==> config.mk <==
export PLATFORM = ihp-sg13g2
export DESIGN_NAME = weight_bram_stream_reader
export DESIGN_NICKNAME = d
export VERILOG_FILES = /design/src/rtl/weight_bram_stream_reader.sv
export SDC_FILE = /design/constraint.sdc
export NUM_CORES = 1
export LEC_CHECK = 0
export ABC_CLOCK_PERIOD_IN_PS = 1000
export BUFFER_PORTS_ARGS = -buffer_cell sg13g2_buf_1
export CAP_MARGIN = 10
export CORE_UTILIZATION = 48
export CTS_CLUSTER_DIAMETER = 100
export DETAILED_ROUTE_END_ITERATION = 8
export GPL_ROUTABILITY_DRIVEN = 0
export MAX_ROUTING_LAYER = Metal4
export PLACE_DENSITY_LB_ADDON = 0.2
export SLEW_MARGIN = 20
export SYNTH_ARGS = -nofsm -noshare
export SYNTH_HDL_FRONTEND = slang
export SYNTH_SLANG_ARGS = --single-unit
export TNS_END_PERCENT = 10
==> constraint.sdc <==
create_clock -name clk -period 1 [get_ports clk]
set_clock_uncertainty 0.05 [all_clocks]
set_input_delay 0.05 -clock clk [delete_from_list [all_inputs] [get_ports clk]]
set_output_delay 0.05 -clock clk [all_outputs]
set_load 0.005 [all_outputs]
==> src/rtl/weight_bram_stream_reader.sv <==
// Purpose: sweeps a preloaded single-port weight BRAM from address 0 to DEPTH-1 and streams each word out over valid/ready.
// Latency: the first w_valid comes 2 cycles after the edge that accepts start; after that, one word per cycle while w_ready=1.
// Backpressure: a 2-entry skid buffer with read credits, so mem_en stays low when the buffer plus the in-flight read would exceed 2.
//
// Ports:
//   clk, rst_n            clock (posedge) and async active-low reset
//   start / busy / done   sweep control: start is sampled in IDLE; done is a one-cycle pulse at the end
//   mem_addr/en/we/di/do  BRAM read port; the BRAM presents mem_do on the negedge after a read issues
//   w_data/index/last     streamed weight, its source address, and an end-of-sweep flag
//   w_valid / w_ready     stream handshake
module weight_bram_stream_reader #(
    parameter int DEPTH  = 28,
    parameter int ADDR_W = 5,
    parameter int DATA_W = 16
) (
    input  logic              clk,
    input  logic              rst_n,
    input  logic              start,
    output logic              busy,
    output logic              done,
    output logic [ADDR_W-1:0] mem_addr,
    output logic              mem_en,
    output logic              mem_we,
    output logic [DATA_W-1:0] mem_di,
    input  logic [DATA_W-1:0] mem_do,
    output logic [DATA_W-1:0] w_data,
    output logic [ADDR_W-1:0] w_index,
    output logic              w_last,
    output logic              w_valid,
    input  logic              w_ready
);

    if (DEPTH > (1 << ADDR_W)) begin : g_depth_check
        $error("weight_bram_stream_reader: DEPTH does not fit in ADDR_W address bits");
    end

    localparam logic [1:0] S_IDLE  = 2'd0;
    localparam logic [1:0] S_FETCH = 2'd1;
    localparam logic [1:0] S_DRAIN = 2'd2;
    localparam logic [1:0] S_DONE  = 2'd3;

    localparam logic [ADDR_W-1:0] LAST_IDX = ADDR_W'(DEPTH - 1);

    logic [1:0]        state;
    logic [ADDR_W-1:0] ptr;
    logic [1:0]        occ;
    logic [DATA_W-1:0] dat0, dat1;
    logic [ADDR_W-1:0] idx0, idx1;
    logic              pop;
    logic              push;
    logic              issue;
    logic [2:0]        credit_use;

    // The memory is read-only from this block.
    assign mem_we = 1'b0;
    assign mem_di = '0;

    assign w_valid = (occ != 2'd0);
    assign w_data  = dat0;
    assign w_index = idx0;
    assign w_last  = w_valid && (idx0 == LAST_IDX);

    assign pop  = w_valid && w_ready;
    // A read registered at the previous edge has data on mem_do now.
    assign push = mem_en;

    // The number of slots still spoken for after this edge: stored words, plus the word landing now, minus the word leaving.
    assign credit_use = {1'b0, occ} + {2'b00, mem_en} - {2'b00, pop};
    assign issue      = (state == S_FETCH) && (credit_use < 3'd2);

    // Sweep control and read issue.
    always_ff @(posedge clk or negedge rst_n) begin
        if (!rst_n) begin
            state    <= S_IDLE;
            ptr      <= '0;
            mem_addr <= '0;
            mem_en   <= 1'b0;
            busy     <= 1'b0;
            done     <= 1'b0;
        end else begin
            mem_en <= 1'b0;
            done   <= 1'b0;
            case (state)
                S_IDLE: begin
                    if (start) begin
                        state <= S_FETCH;
                        busy  <= 1'b1;
                        ptr   <= '0;
                    end
                end
                S_FETCH: begin
                    if (issue) begin
                        mem_en   <= 1'b1;
                        mem_addr <= ptr;
                        ptr      <= ptr + 1'b1;
                        if (ptr == LAST_IDX) begin
                            state <= S_DRAIN;
                        end
                    end
                end
                S_DRAIN: begin
                    if (pop && w_last) begin
                        state <= S_DONE;
                        busy  <= 1'b0;
                        done  <= 1'b1;
                    end
                end
                default: begin
                    state <= S_IDLE;
                end
            endcase
        end
    end

    // Two-slot skid buffer. Slot 0 is always the head. Credits guarantee that no push arrives while both slots are full.
    always_ff @(posedge clk or negedge rst_n) begin
        if (!rst_n) begin
            occ  <= 2'd0;
            dat0 <= '0;
            dat1 <= '0;
            idx0 <= '0;
            idx1 <= '0;
        end else begin
            case ({push, pop})
                2'b10: begin
                    if (occ == 2'd0) begin
                        dat0 <= mem_do;
                        idx0 <= mem_addr;
                    end else begin
                        dat1 <= mem_do;
                        idx1 <= mem_addr;
                    end
                    occ <= occ + 2'd1;
                end
                2'b01: begin
                    dat0 <= dat1;
                    idx0 <= idx1;
                    occ  <= occ - 2'd1;
                end
                2'b11: begin
                    if (occ == 2'd1) begin
                        dat0 <= mem_do;
                        idx0 <= mem_addr;
                    end else begin
                        dat0 <= dat1;
                        idx0 <= idx1;
                        dat1 <= mem_do;
                        idx1 <= mem_addr;
                    end
                end
                default: begin
                end
            endcase
        end
    end

endmodule
==> summary.md, run 1 <==
| Metric | Value |
|---|---|
| Status | `complete, but fails checks` |
| Failing checks | `max-fanout violations, negative setup slack` |
| Starting density of the core | `49.08%` |
| Antenna cells | `0` |
| Htree depth | `4` |
| Layout area overhead | `37.90%` |
| Hold Fails Final Rpt | `0` |
| Crit-path slowest cell | `dfrbpq_1` |
| Final setup violation count | `45` |
| Maxcap violations | `0` |
| Worst VDD drop | `15250 uV` |
| Antenna Nets Post-Route | `0` |
| Routed WL per cell | `24.43 um` |
| CP Data Required Time | `900 ps` |
| Worst Reg-to-Reg Cells | `7` |
| CTS clk-pin slew, worst paths | `30 ps` |
| Port-buffer cells | `50` |
| CTS buffer count | `17` |
| DR vias | `1822` |
| Synth Register Bits | `59` |
| Initial antenna violation count | `0` |
| # Taps | `0` |
| Leak Pwr | `257.7 nW` |
| CP max FO | `2` |
| Wire length of the first global-routing pass | `13380 um` |
| Core ar. | `9812 um2` |
| Netlist cell types | `26` |
| Cell Area, Synth | `4815 um2` |
| Final WS setup | `-75.89 ps` |
| Largest stage delay on the critical path | `190 ps` |
| Pre-CTS setup slack | `-64.59 ps` |
| Fmax | `0.9295 GHz` |
| GR Util Metal3 | `10.55%` |
| Metal2 usage | `17.58%` |
| Routing usage on Metal4 | `0%` |
| Detailed Route Iter0 Violations | `64` |
| Final Slew Violations | `0` |
| Die area | `18270 um2` |
| Post-synthesis cell count | `209` |
| Max-fanout violation count | `1` |
| Die height | `135.2 um` |
| Cell chain of the critical path | `nand4_1 > nor3_2 > buf_1 > buf_2` |
| Worst setup path end | `w_last` |
| GRT Total Usage | `9.487%` |
| Hold crit path type | `in -> reg` |
| Yosys warns | `1` |
| # placed instances | `301` |
| Slew margin rel. | `92.55%` |
| Post-layout minimum cycle time | `1076 ps` |
| Top delay family on crit path | `simple AND/OR/NAND/NOR gates` |
| R2R Setup Slk | `-70 ps` |
| Final nets | `358` |
| DP HPWL | `6288 um` |
| Startpoint Class | `flip-flop` |
| DRT Wirelength | `8549 um` |
| Seq/Total Area, Yosys | `60.02%` |
| CTS tree | `done` |
| Largest net degree at the start of global routing | `17` |
| Num rows | `26` |
| Clock Path Buffers | `2` |
| CP startpoint | `w_index[0]` |
| # Post-CTS Setup Buffers | `0` |
| Number of global-route vias before repair | `2037` |
| CP Data Arrival Time | `980 ps` |
| Root buf cell | `buf_4` |
| Vias per Instance | `5.206` |
| R2r endpoint | `w_data[3]` |
| Insertion delay to the later sink of the worst-skew pair | `330 ps` |
| Crit path kind | `reg -> out` |
| DRC violations left | `0` |
| PnR Total Power | `10.46 mW` |
| Finished Layout Cells | `350` |
| GRT overflow | `0` |
| Levels on crit path | `4` |
| PD cells | `1575 nW/um2` |
| Reg2reg start | `mem_en` |
| Chip width | `135.2 um` |
| Final core utilization | `67.68%` |
| Critical hold path startpoint | `w_ready` |
| Clk sinks | `59` |
| RSZ-0062 raised after global routing | `true` |
| DR pass1 iterations | `4` |
| Syn_area_per_cell | `23.04 um2` |
| Worst path buffer plus inverter count | `2` |
| Slew @ Worst Pin | `186.9 ps` |
| Crit. End Element | `output port` |
| Share of cells above drive strength 1 | `15.14%` |
| Sum Neg Setup Slack | `-1415 ps` |
| I/O pin count | `68` |
| GR peak layer | `Metal2` |
| Tcrit/Tclk final | `107.6%` |
## where the power goes
part / internal [mW] / total (mW) / switching (mW)
clock network: 1.32 / 2.01 / 0.692
logic: 2.14 / 3.29 / 1.15
registers: 4.74 / 5.16 / 0.416
## cells in the final DEF, fill, tap and decap left out, drive strengths merged, types with 2 or more instances in the layout
| master | n |
|---|---|
| buf | 127 |
| dlygate4sd3 | 18 |
| nor2b | 5 |
| nand4 | 3 |
| and3 | 2 |
| nor2 | 6 |
| inv | 13 |
| nand3b | 2 |
| xor2 | 2 |
| tielo | 17 |
| nand2 | 6 |
| nand3 | 3 |
| a21oi | 2 |
| mux2 | 65 |
| dfrbpq | 59 |
| nor3 | 2 |
| o21ai | 12 |
## kinds of logic after synthesis
kind of cell / Yosys count / synth area share [%]
multiplexers: 65 / 24.49
AO/OA/AOI/OAI: 16 / 3.127
flip-flops: 59 / 60.02
XOR/XNOR: 3 / 0.9043
buffers and inverters: 33 / 4.823
other: 1 / 0.1507
AND/OR/NAND/NOR: 32 / 6.481
## stage by stage
stage	instance area [um2]	hold slack, ps
CTS	6633	6.383
global route	6641	31.49
floorplan	4942	97.01
detailed placement	5817	205.1
global placement	5817	200.5
finish	6641	17.64
## worst reg2reg max path: stages, from the launching register on
cell and delay, ps:
dfrbpq_2 200, buf_1 70, nor2b_1 30, o21ai_1 120, buf_8 130, buf_16 80, mux2_1 160, mux2_1 120
## flip-flops by register name (all words and copies together), names as in the netlist, 2 cells and up
signal / flops
dat1: 16
w_data: 16
mem_addr: 5
state: 2
occ: 2
ptr: 5
w_index: 5
idx1: 5
## synthesized netlist by cell type
cell / instances / area share, %
inv_1: 8 / 0.90
or3_1: 1 / 0.26
and3_2: 1 / 0.26
nand3_1: 3 / 0.57
buf_1: 21 / 3.2
nor3_1: 2 / 0.38
mux2_1: 65 / 24
nor2_1: 5 / 0.75
xor2_1: 2 / 0.60
nand4_1: 3 / 0.68
o21ai_1: 12 / 2.3
a21oi_1: 2 / 0.38
and3_1: 1 / 0.26
a21o_1: 1 / 0.26
and2_1: 1 / 0.19
nor2_2: 1 / 0.23
nand2_1: 6 / 0.90
buf_2: 4 / 0.75
xnor2_1: 1 / 0.30
tielo: 1 / 0.15
a22oi_1: 1 / 0.23
nor2b_1: 4 / 0.75
nor2b_2: 1 / 0.26
nand3b_1: 2 / 0.53
dfrbpq_1: 59 / 60
nor4_2: 1 / 0.45
## repair_timing
| action | 4_1_cts | 5_1_grt |
|---|---|---|
| gates resized for setup | 6 | 2 |
| endpoints found under the setup margin | 52 | 55 |
| hold buffers | 18 | 0 |
| pin swaps | 8 | 3 |
| endpoints found under the hold margin | 37 | 0 |
## routing by layer
| metal | share of wire, % | wire [um] |
|---|---|---|
| Metal2 | 56 | 4800 |
| Metal3 | 43 | 3675 |
| Metal4 | 0.85 | 73 |
| Metal5 | 0 | 0 |
## worst min-delay path by stage
stage	end	slack (ps)	depth (start not counted)
floorplan	busy	100	0
global placement	dat1[5]	200	2
detailed placement	dat1[8]	210	2
CTS	done	6	3
global route	done	30	3
finish	done	20	3
## cell type report
cell class,instances,area [um2]
clock inverter,5,27.22
tie,17,123.4
timing repair buffer,119,1395
fill,441,3172
sequential,59,2896
inverter,8,45.36
clock buffer,26,457.2
multi-input combinational,116,1696
Note: power is estimated with default switching activity, not from simulation.
==> run 2: changes to the inputs <==
- ABC_CLOCK_PERIOD_IN_PS: 1000 -> 950
- clock period: 1 -> 0.95 ns (I/O delays scaled with it)
==> run 2 against run 1 <==
Effect of this change: the run still ends with max-fanout violations, negative setup slack unresolved; clock power is 5% higher; power is 5.6% higher; sequential power is 4.7% higher; final cell count is 2.0% higher; combinational power is 7.6% higher; non-clock buffer count is 7 higher; flip-flop and latch count stayed put; register-to-register slack worse by 40 ps; first-iteration DRC count is 97% higher; final area is 0.74% higher; core utilization is 0.50 points higher; worst setup slack worse by 50 ps; critical endpoint unchanged; highest routed layer unchanged.
==> summary.md, run 2 (synthesized netlist as in run 1, its figures left out) <==
| Metric | Value |
|---|---|
| Status | `complete, but fails checks` |
| Failing checks | `max-fanout violations, negative setup slack` |
| CTS tree | `done` |
| Commonest non-fill, non-tap cell in the layout | `buf_1` |
| Tcrit/Tclk final | `113.2%` |
| DRT Wirelength | `8209 um` |
| Wire length on Metal2 | `4459 um` |
| Core ar. | `9812 um2` |
| Root buf cell | `buf_4` |
| Largest net degree at the start of global routing | `17` |
| Worst VDD drop | `12900 uV` |
| Post-layout minimum cycle time | `1076 ps` |
| PD cells | `1651 nW/um2` |
| Routed WL per cell | `22.99 um` |
| DRC violations left | `0` |
| Die area | `18270 um2` |
| Chip width | `135.2 um` |
| Crit. End Element | `output port` |
| Starting density of the core | `49.08%` |
| Max-fanout violation count | `1` |
| Metal4 wire len | `86 um` |
| Wire length of the first global-routing pass | `13300 um` |
| DR pass1 iterations | `4` |
| Clock Path Buffers | `2` |
| Area post-placement | `5830 um2` |
| Crit path kind | `reg -> out` |
| Num rows | `26` |
| Hold crit path type | `in -> reg` |
| Share of cells above drive strength 1 | `14.29%` |
| # Taps | `0` |
| Antenna cells | `0` |
| Leak Pwr | `250.8 nW` |
| Maxcap violations | `0` |
| Top sig layer | `Metal4` |
| Final Slew Violations | `0` |
| Final setup violation count | `52` |
| Detailed Route Iter0 Violations | `126` |
| Number of global-route vias before repair | `2152` |
| Layout area overhead | `38.92%` |
| Slew margin rel. | `89.82%` |
| Vias per Instance | `5.190` |
| Fmax | `0.9298 GHz` |
| Startpoint Class | `flip-flop` |
| GRT Total Usage | `9.237%` |
| CTS clk-pin slew, worst paths | `30 ps` |
| Initial antenna violation count | `0` |
| Fin area | `6690 um2` |
| Clk sinks | `59` |
| Most frequent cells in the layout | `buf_1 (94), mux2_1 (65), dfrbpq_1 (55), buf_8 (23), dlygate4sd3_1 (18)` |
| Slew @ Worst Pin | `255.4 ps` |
| Final nets | `365` |
| DR vias | `1853` |
| CTS buffer count | `17` |
| CP Data Required Time | `850 ps` |
| Antenna Nets Post-Route | `0` |
| Htree depth | `4` |
| Final core utilization | `68.18%` |
| Die height | `135.2 um` |
| Fillcell total | `459` |
| Metal3 WL post-DR | `3663 um` |
| RSZ-0062 raised after global routing | `true` |
| GRT overflow | `0` |
| I/O pin count | `68` |
| Hold slack | `19.82 ps` |
| Final WS setup | `-125.5 ps` |
| Port-buffer cells | `50` |
| CP max FO | `2` |
| Insertion delay to the later sink of the worst-skew pair | `330 ps` |
| DP HPWL | `6163 um` |
| CP Data Arrival Time | `980 ps` |
| Hold Fails Final Rpt | `0` |
run 2: changes by cell type in the layout (fill, tap and decap cells not counted), sizes merged:
| cell | before | now |
|---|---|---|
| buf | 127 | 134 |
run 2: per-stage QoR:
stage	std cells	setup WS [ps]	TNS [ps]	power [mW]
6_report	357	-125.5	-3638	11.05
5_1_grt	357	-211.2	-7657	11.65
2_1_floorplan	225	-113.7	-2297	7.275
3_3_place_gp	303	-100.1	-2966	8.805
4_1_cts	356	-151.5	-3675	11.10
3_5_place_dp	303	-119.0	-3930	8.866
run 2: worst max-delay path: stages, from the launching register on:
cell and delay, ps:
dfrbpq_1 180, nand4_1 180, nor3_2 130, buf_1 90, buf_2 70
run 2: routing by layer:
metal   track usage (%)  vias up
Metal4                0        0
Metal2            16.40      800
Metal3            10.83       17
Metal5                -        -
Metal1                -     1036
run 2: layout make-up:
cell class | count | area [um2] | share of cell area, %
inverter | 8 | 43.55 | 0.6509
clock inverter | 5 | 27.22 | 0.4068
sequential | 59 | 2898 | 43.31
multi-input combinational | 116 | 1702 | 25.44
clock buffer | 26 | 457.2 | 6.835
tie | 17 | 123.4 | 1.844
timing repair buffer | 126 | 1439 | 21.51
run 2: path summary, 6_finish.rpt:
| check | start | to | slack (ps) | cells after the start |
|---|---|---|---|---|
| setup / recovery | w_index[1] | w_last | -130 | 4 |
| hold / removal | w_ready | done | 20 | 3 |
| setup reg to reg | mem_en | w_data[2] | -110 | 7 |
| hold reg to reg | idx1[0] | idx1[0] | 230 | 2 |
| max in group asynchronous | rst_n | w_data[14] | 250 | 4 |
| min in group asynchronous | rst_n | w_index[1] | 320 | 3 |
run 2: what timing repair did:
| action | CTS | global route |
|---|---|---|
| resized for setup | 5 | 3 |
| setup buffers | 4 | 1 |
| endpoints found under the setup margin | 54 | 57 |
| endpoints found under the hold margin | 41 | 0 |
| hold buffers | 18 | 0 |
| pin swaps | 8 | 1 |
run 2: report_power, final:
| part | switching [mW] | internal, mW |
|---|---|---|
| clock network | 0.726 | 1.39 |
| logic | 1.22 | 2.32 |
| registers | 0.402 | 5.00 |
==> run 3: changes to the inputs <==
- CORE_MARGIN: default -> 18
- CTS_CLUSTER_DIAMETER: 100 -> 200
==> run 3 against run 2 <==
Effect of this change: the run still ends with max-fanout violations, negative setup slack unresolved; die area rose by 1.5%; worst setup slack improved by 19 ps; clock power barely moved; first-iteration DRC count shrank 2.4%; hold slack improved by 20 ps; register-to-register slack about the same; flip-flop and latch count stayed put; clock-buffer cell count rose by 1; combinational power fell by 5%; sequential power is essentially flat; global-route usage rose by 0.41 points; largest cell class unchanged; highest routed layer unchanged.
==> summary.md, run 3 (synthesized netlist as in run 1, its figures left out) <==
| Metric | Value |
|---|---|
| Share of cells above drive strength 1 | `15.08%` |
| Crit-path slowest cell | `dfrbpq_1` |
| Final core utilization | `67.07%` |
| Top delay family on crit path | `simple AND/OR/NAND/NOR gates` |
| Routed WL per cell | `24.18 um` |
| Tcrit/Tclk final | `111.2%` |
| DR vias | `1876` |
| Startpoint Class | `flip-flop` |
| Worst VDD drop | `14200 uV` |
| Htree depth | `4` |
| Maxcap violations | `0` |
| CP Data Arrival Time | `960 ps` |
| Chip width | `136.2 um` |
| Final Slew Violations | `0` |
| # Taps | `0` |
| Sum Neg Setup Slack | `-2123 ps` |
| Die height | `136.2 um` |
| Fillcell total | `460` |
| Failing checks | `max-fanout violations, negative setup slack` |
| Antenna cells | `0` |
| Core ar. | `9812 um2` |
| RSZ-0062 raised after global routing | `true` |
| Hold Fails Final Rpt | `0` |
| Commonest non-fill, non-tap cell in the layout | `buf_1` |
| GRT overflow | `0` |
| Starting density of the core | `49.08%` |
| Wire length of the first global-routing pass | `13730 um` |
| Number of global-route vias before repair | `2105` |
| Crit path kind | `reg -> out` |
| Vias per Instance | `5.240` |
| Leak Pwr | `256.0 nW` |
| Hold crit path type | `in -> reg` |
| Slew margin rel. | `89.86%` |
| Status | `complete, but fails checks` |
| Largest net degree at the start of global routing | `17` |
| CP Data Required Time | `850 ps` |
| Post-layout minimum cycle time | `1057 ps` |
| DR pass1 iterations | `4` |
| Cell chain of the critical path | `nand4_1 > nor3_2 > buf_1 > buf_2` |
| Clk sinks | `59` |
| Detailed Route Iter0 Violations | `123` |
| Final nets | `365` |
| Initial antenna violation count | `0` |
| PnR Total Power | `10.90 mW` |
| GRT Total Usage | `9.646%` |
| PD cells | `1657 nW/um2` |
| Most frequent cells in the layout | `buf_1 (92), mux2_1 (65), dfrbpq_1 (55), buf_8 (26), dlygate4sd3_1 (19)` |
| CP max FO | `2` |
| CTS clk-pin slew, worst paths | `30 ps` |
| Antenna Nets Post-Route | `0` |
| Final setup violation count | `33` |
| Crit. End Element | `output port` |
| Largest stage delay on the critical path | `180 ps` |
| I/O pin count | `68` |
| Max-fanout violation count | `1` |
| Area post-placement | `5724 um2` |
| DP HPWL | `6356 um` |
| Final WS setup | `-106.7 ps` |
| Worst path buffer plus inverter count | `2` |
| Insertion delay to the later sink of the worst-skew pair | `330 ps` |
| Port-buffer cells | `50` |
| Slew @ Worst Pin | `254.3 ps` |
| Root buf cell | `buf_4` |
| Fin area | `6581 um2` |
| Clock Path Buffers | `2` |
| CTS tree | `done` |
| Num rows | `26` |
| Fmax | `0.9463 GHz` |
| CTS buffer count | `17` |
| Die area | `18540 um2` |
| Layout area overhead | `36.66%` |
| DRT Wirelength | `8655 um` |
| DRC violations left | `0` |
run 3: changes by cell type in the layout (fill, tap and decap cells not counted), sizes merged:
cell,previous run,this run
dlygate4sd3,18,19
run 3: final timing paths:
path,cells after the start,endpoint,from,slack (ps)
hold / removal,4,occ[0],w_ready,40
min in group asynchronous,2,idx1[3],rst_n,280
setup reg to reg,6,ptr[4],mem_en,-100
setup / recovery,4,w_last,w_index[1],-110
max in group asynchronous,4,dat1[13],rst_n,210
hold reg to reg,2,idx1[0],idx1[0],240
run 3: where the power goes:
group / switching (mW) / internal, mW / total [mW]
registers: 0.404 / 4.99 / 5.40
clock network: 0.742 / 1.40 / 2.14
logic: 1.24 / 2.13 / 3.36
total: 2.38 / 8.52 / 10.9
run 3: timing repair:
| action | in CTS | in global routing |
|---|---|---|
| setup buffers | 4 | 0 |
| hold buffers | 19 | 0 |
| hold endpoints to repair | 36 | 0 |
| cloned | 0 | 0 |
| pin swaps | 11 | 5 |
| endpoints found under the setup margin | 41 | 55 |
| resized for setup | 8 | 1 |
run 3: through the flow:
step / instances / hold slack [ps] / setup WS [ps]
CTS: 358 / 5.470 / -136.9
floorplan: 225 / 94.51 / -113.7
global route: 358 / 64.97 / -185.3
global placement: 303 / 200.2 / -94.24
finish: 358 / 39.69 / -106.7
detailed placement: 303 / 205.8 / -127.0
run 3: layout make-up:
class                   count  area [um2]  area share (%)
repair buffers            126        1325           20.13
clock buffers              27       464.5           7.058
inverters                   8       47.17          0.7168
flip-flops and latches     59        2898           44.03
tie cells                  17       123.4           1.875
clock inverters             5       27.22          0.4136
multi-input cells         116        1696           25.78
run 3: per-layer routing:
| metal | up-vias | wire length, um | track usage [%] |
|---|---|---|---|
| Metal1 | 1029 | - | - |
| Metal3 | 15 | 3737 | 10.94 |
| Metal5 | - | 0 | - |
| Metal2 | 832 | 4821 | 17.45 |
| Metal4 | 0 | 96 | 0.1533 |
run 3: worst min-delay path, cell delays in order:
cell     delay (ps)
buf_1            80
buf_1           110
a21oi_1          90
xnor2_1          50
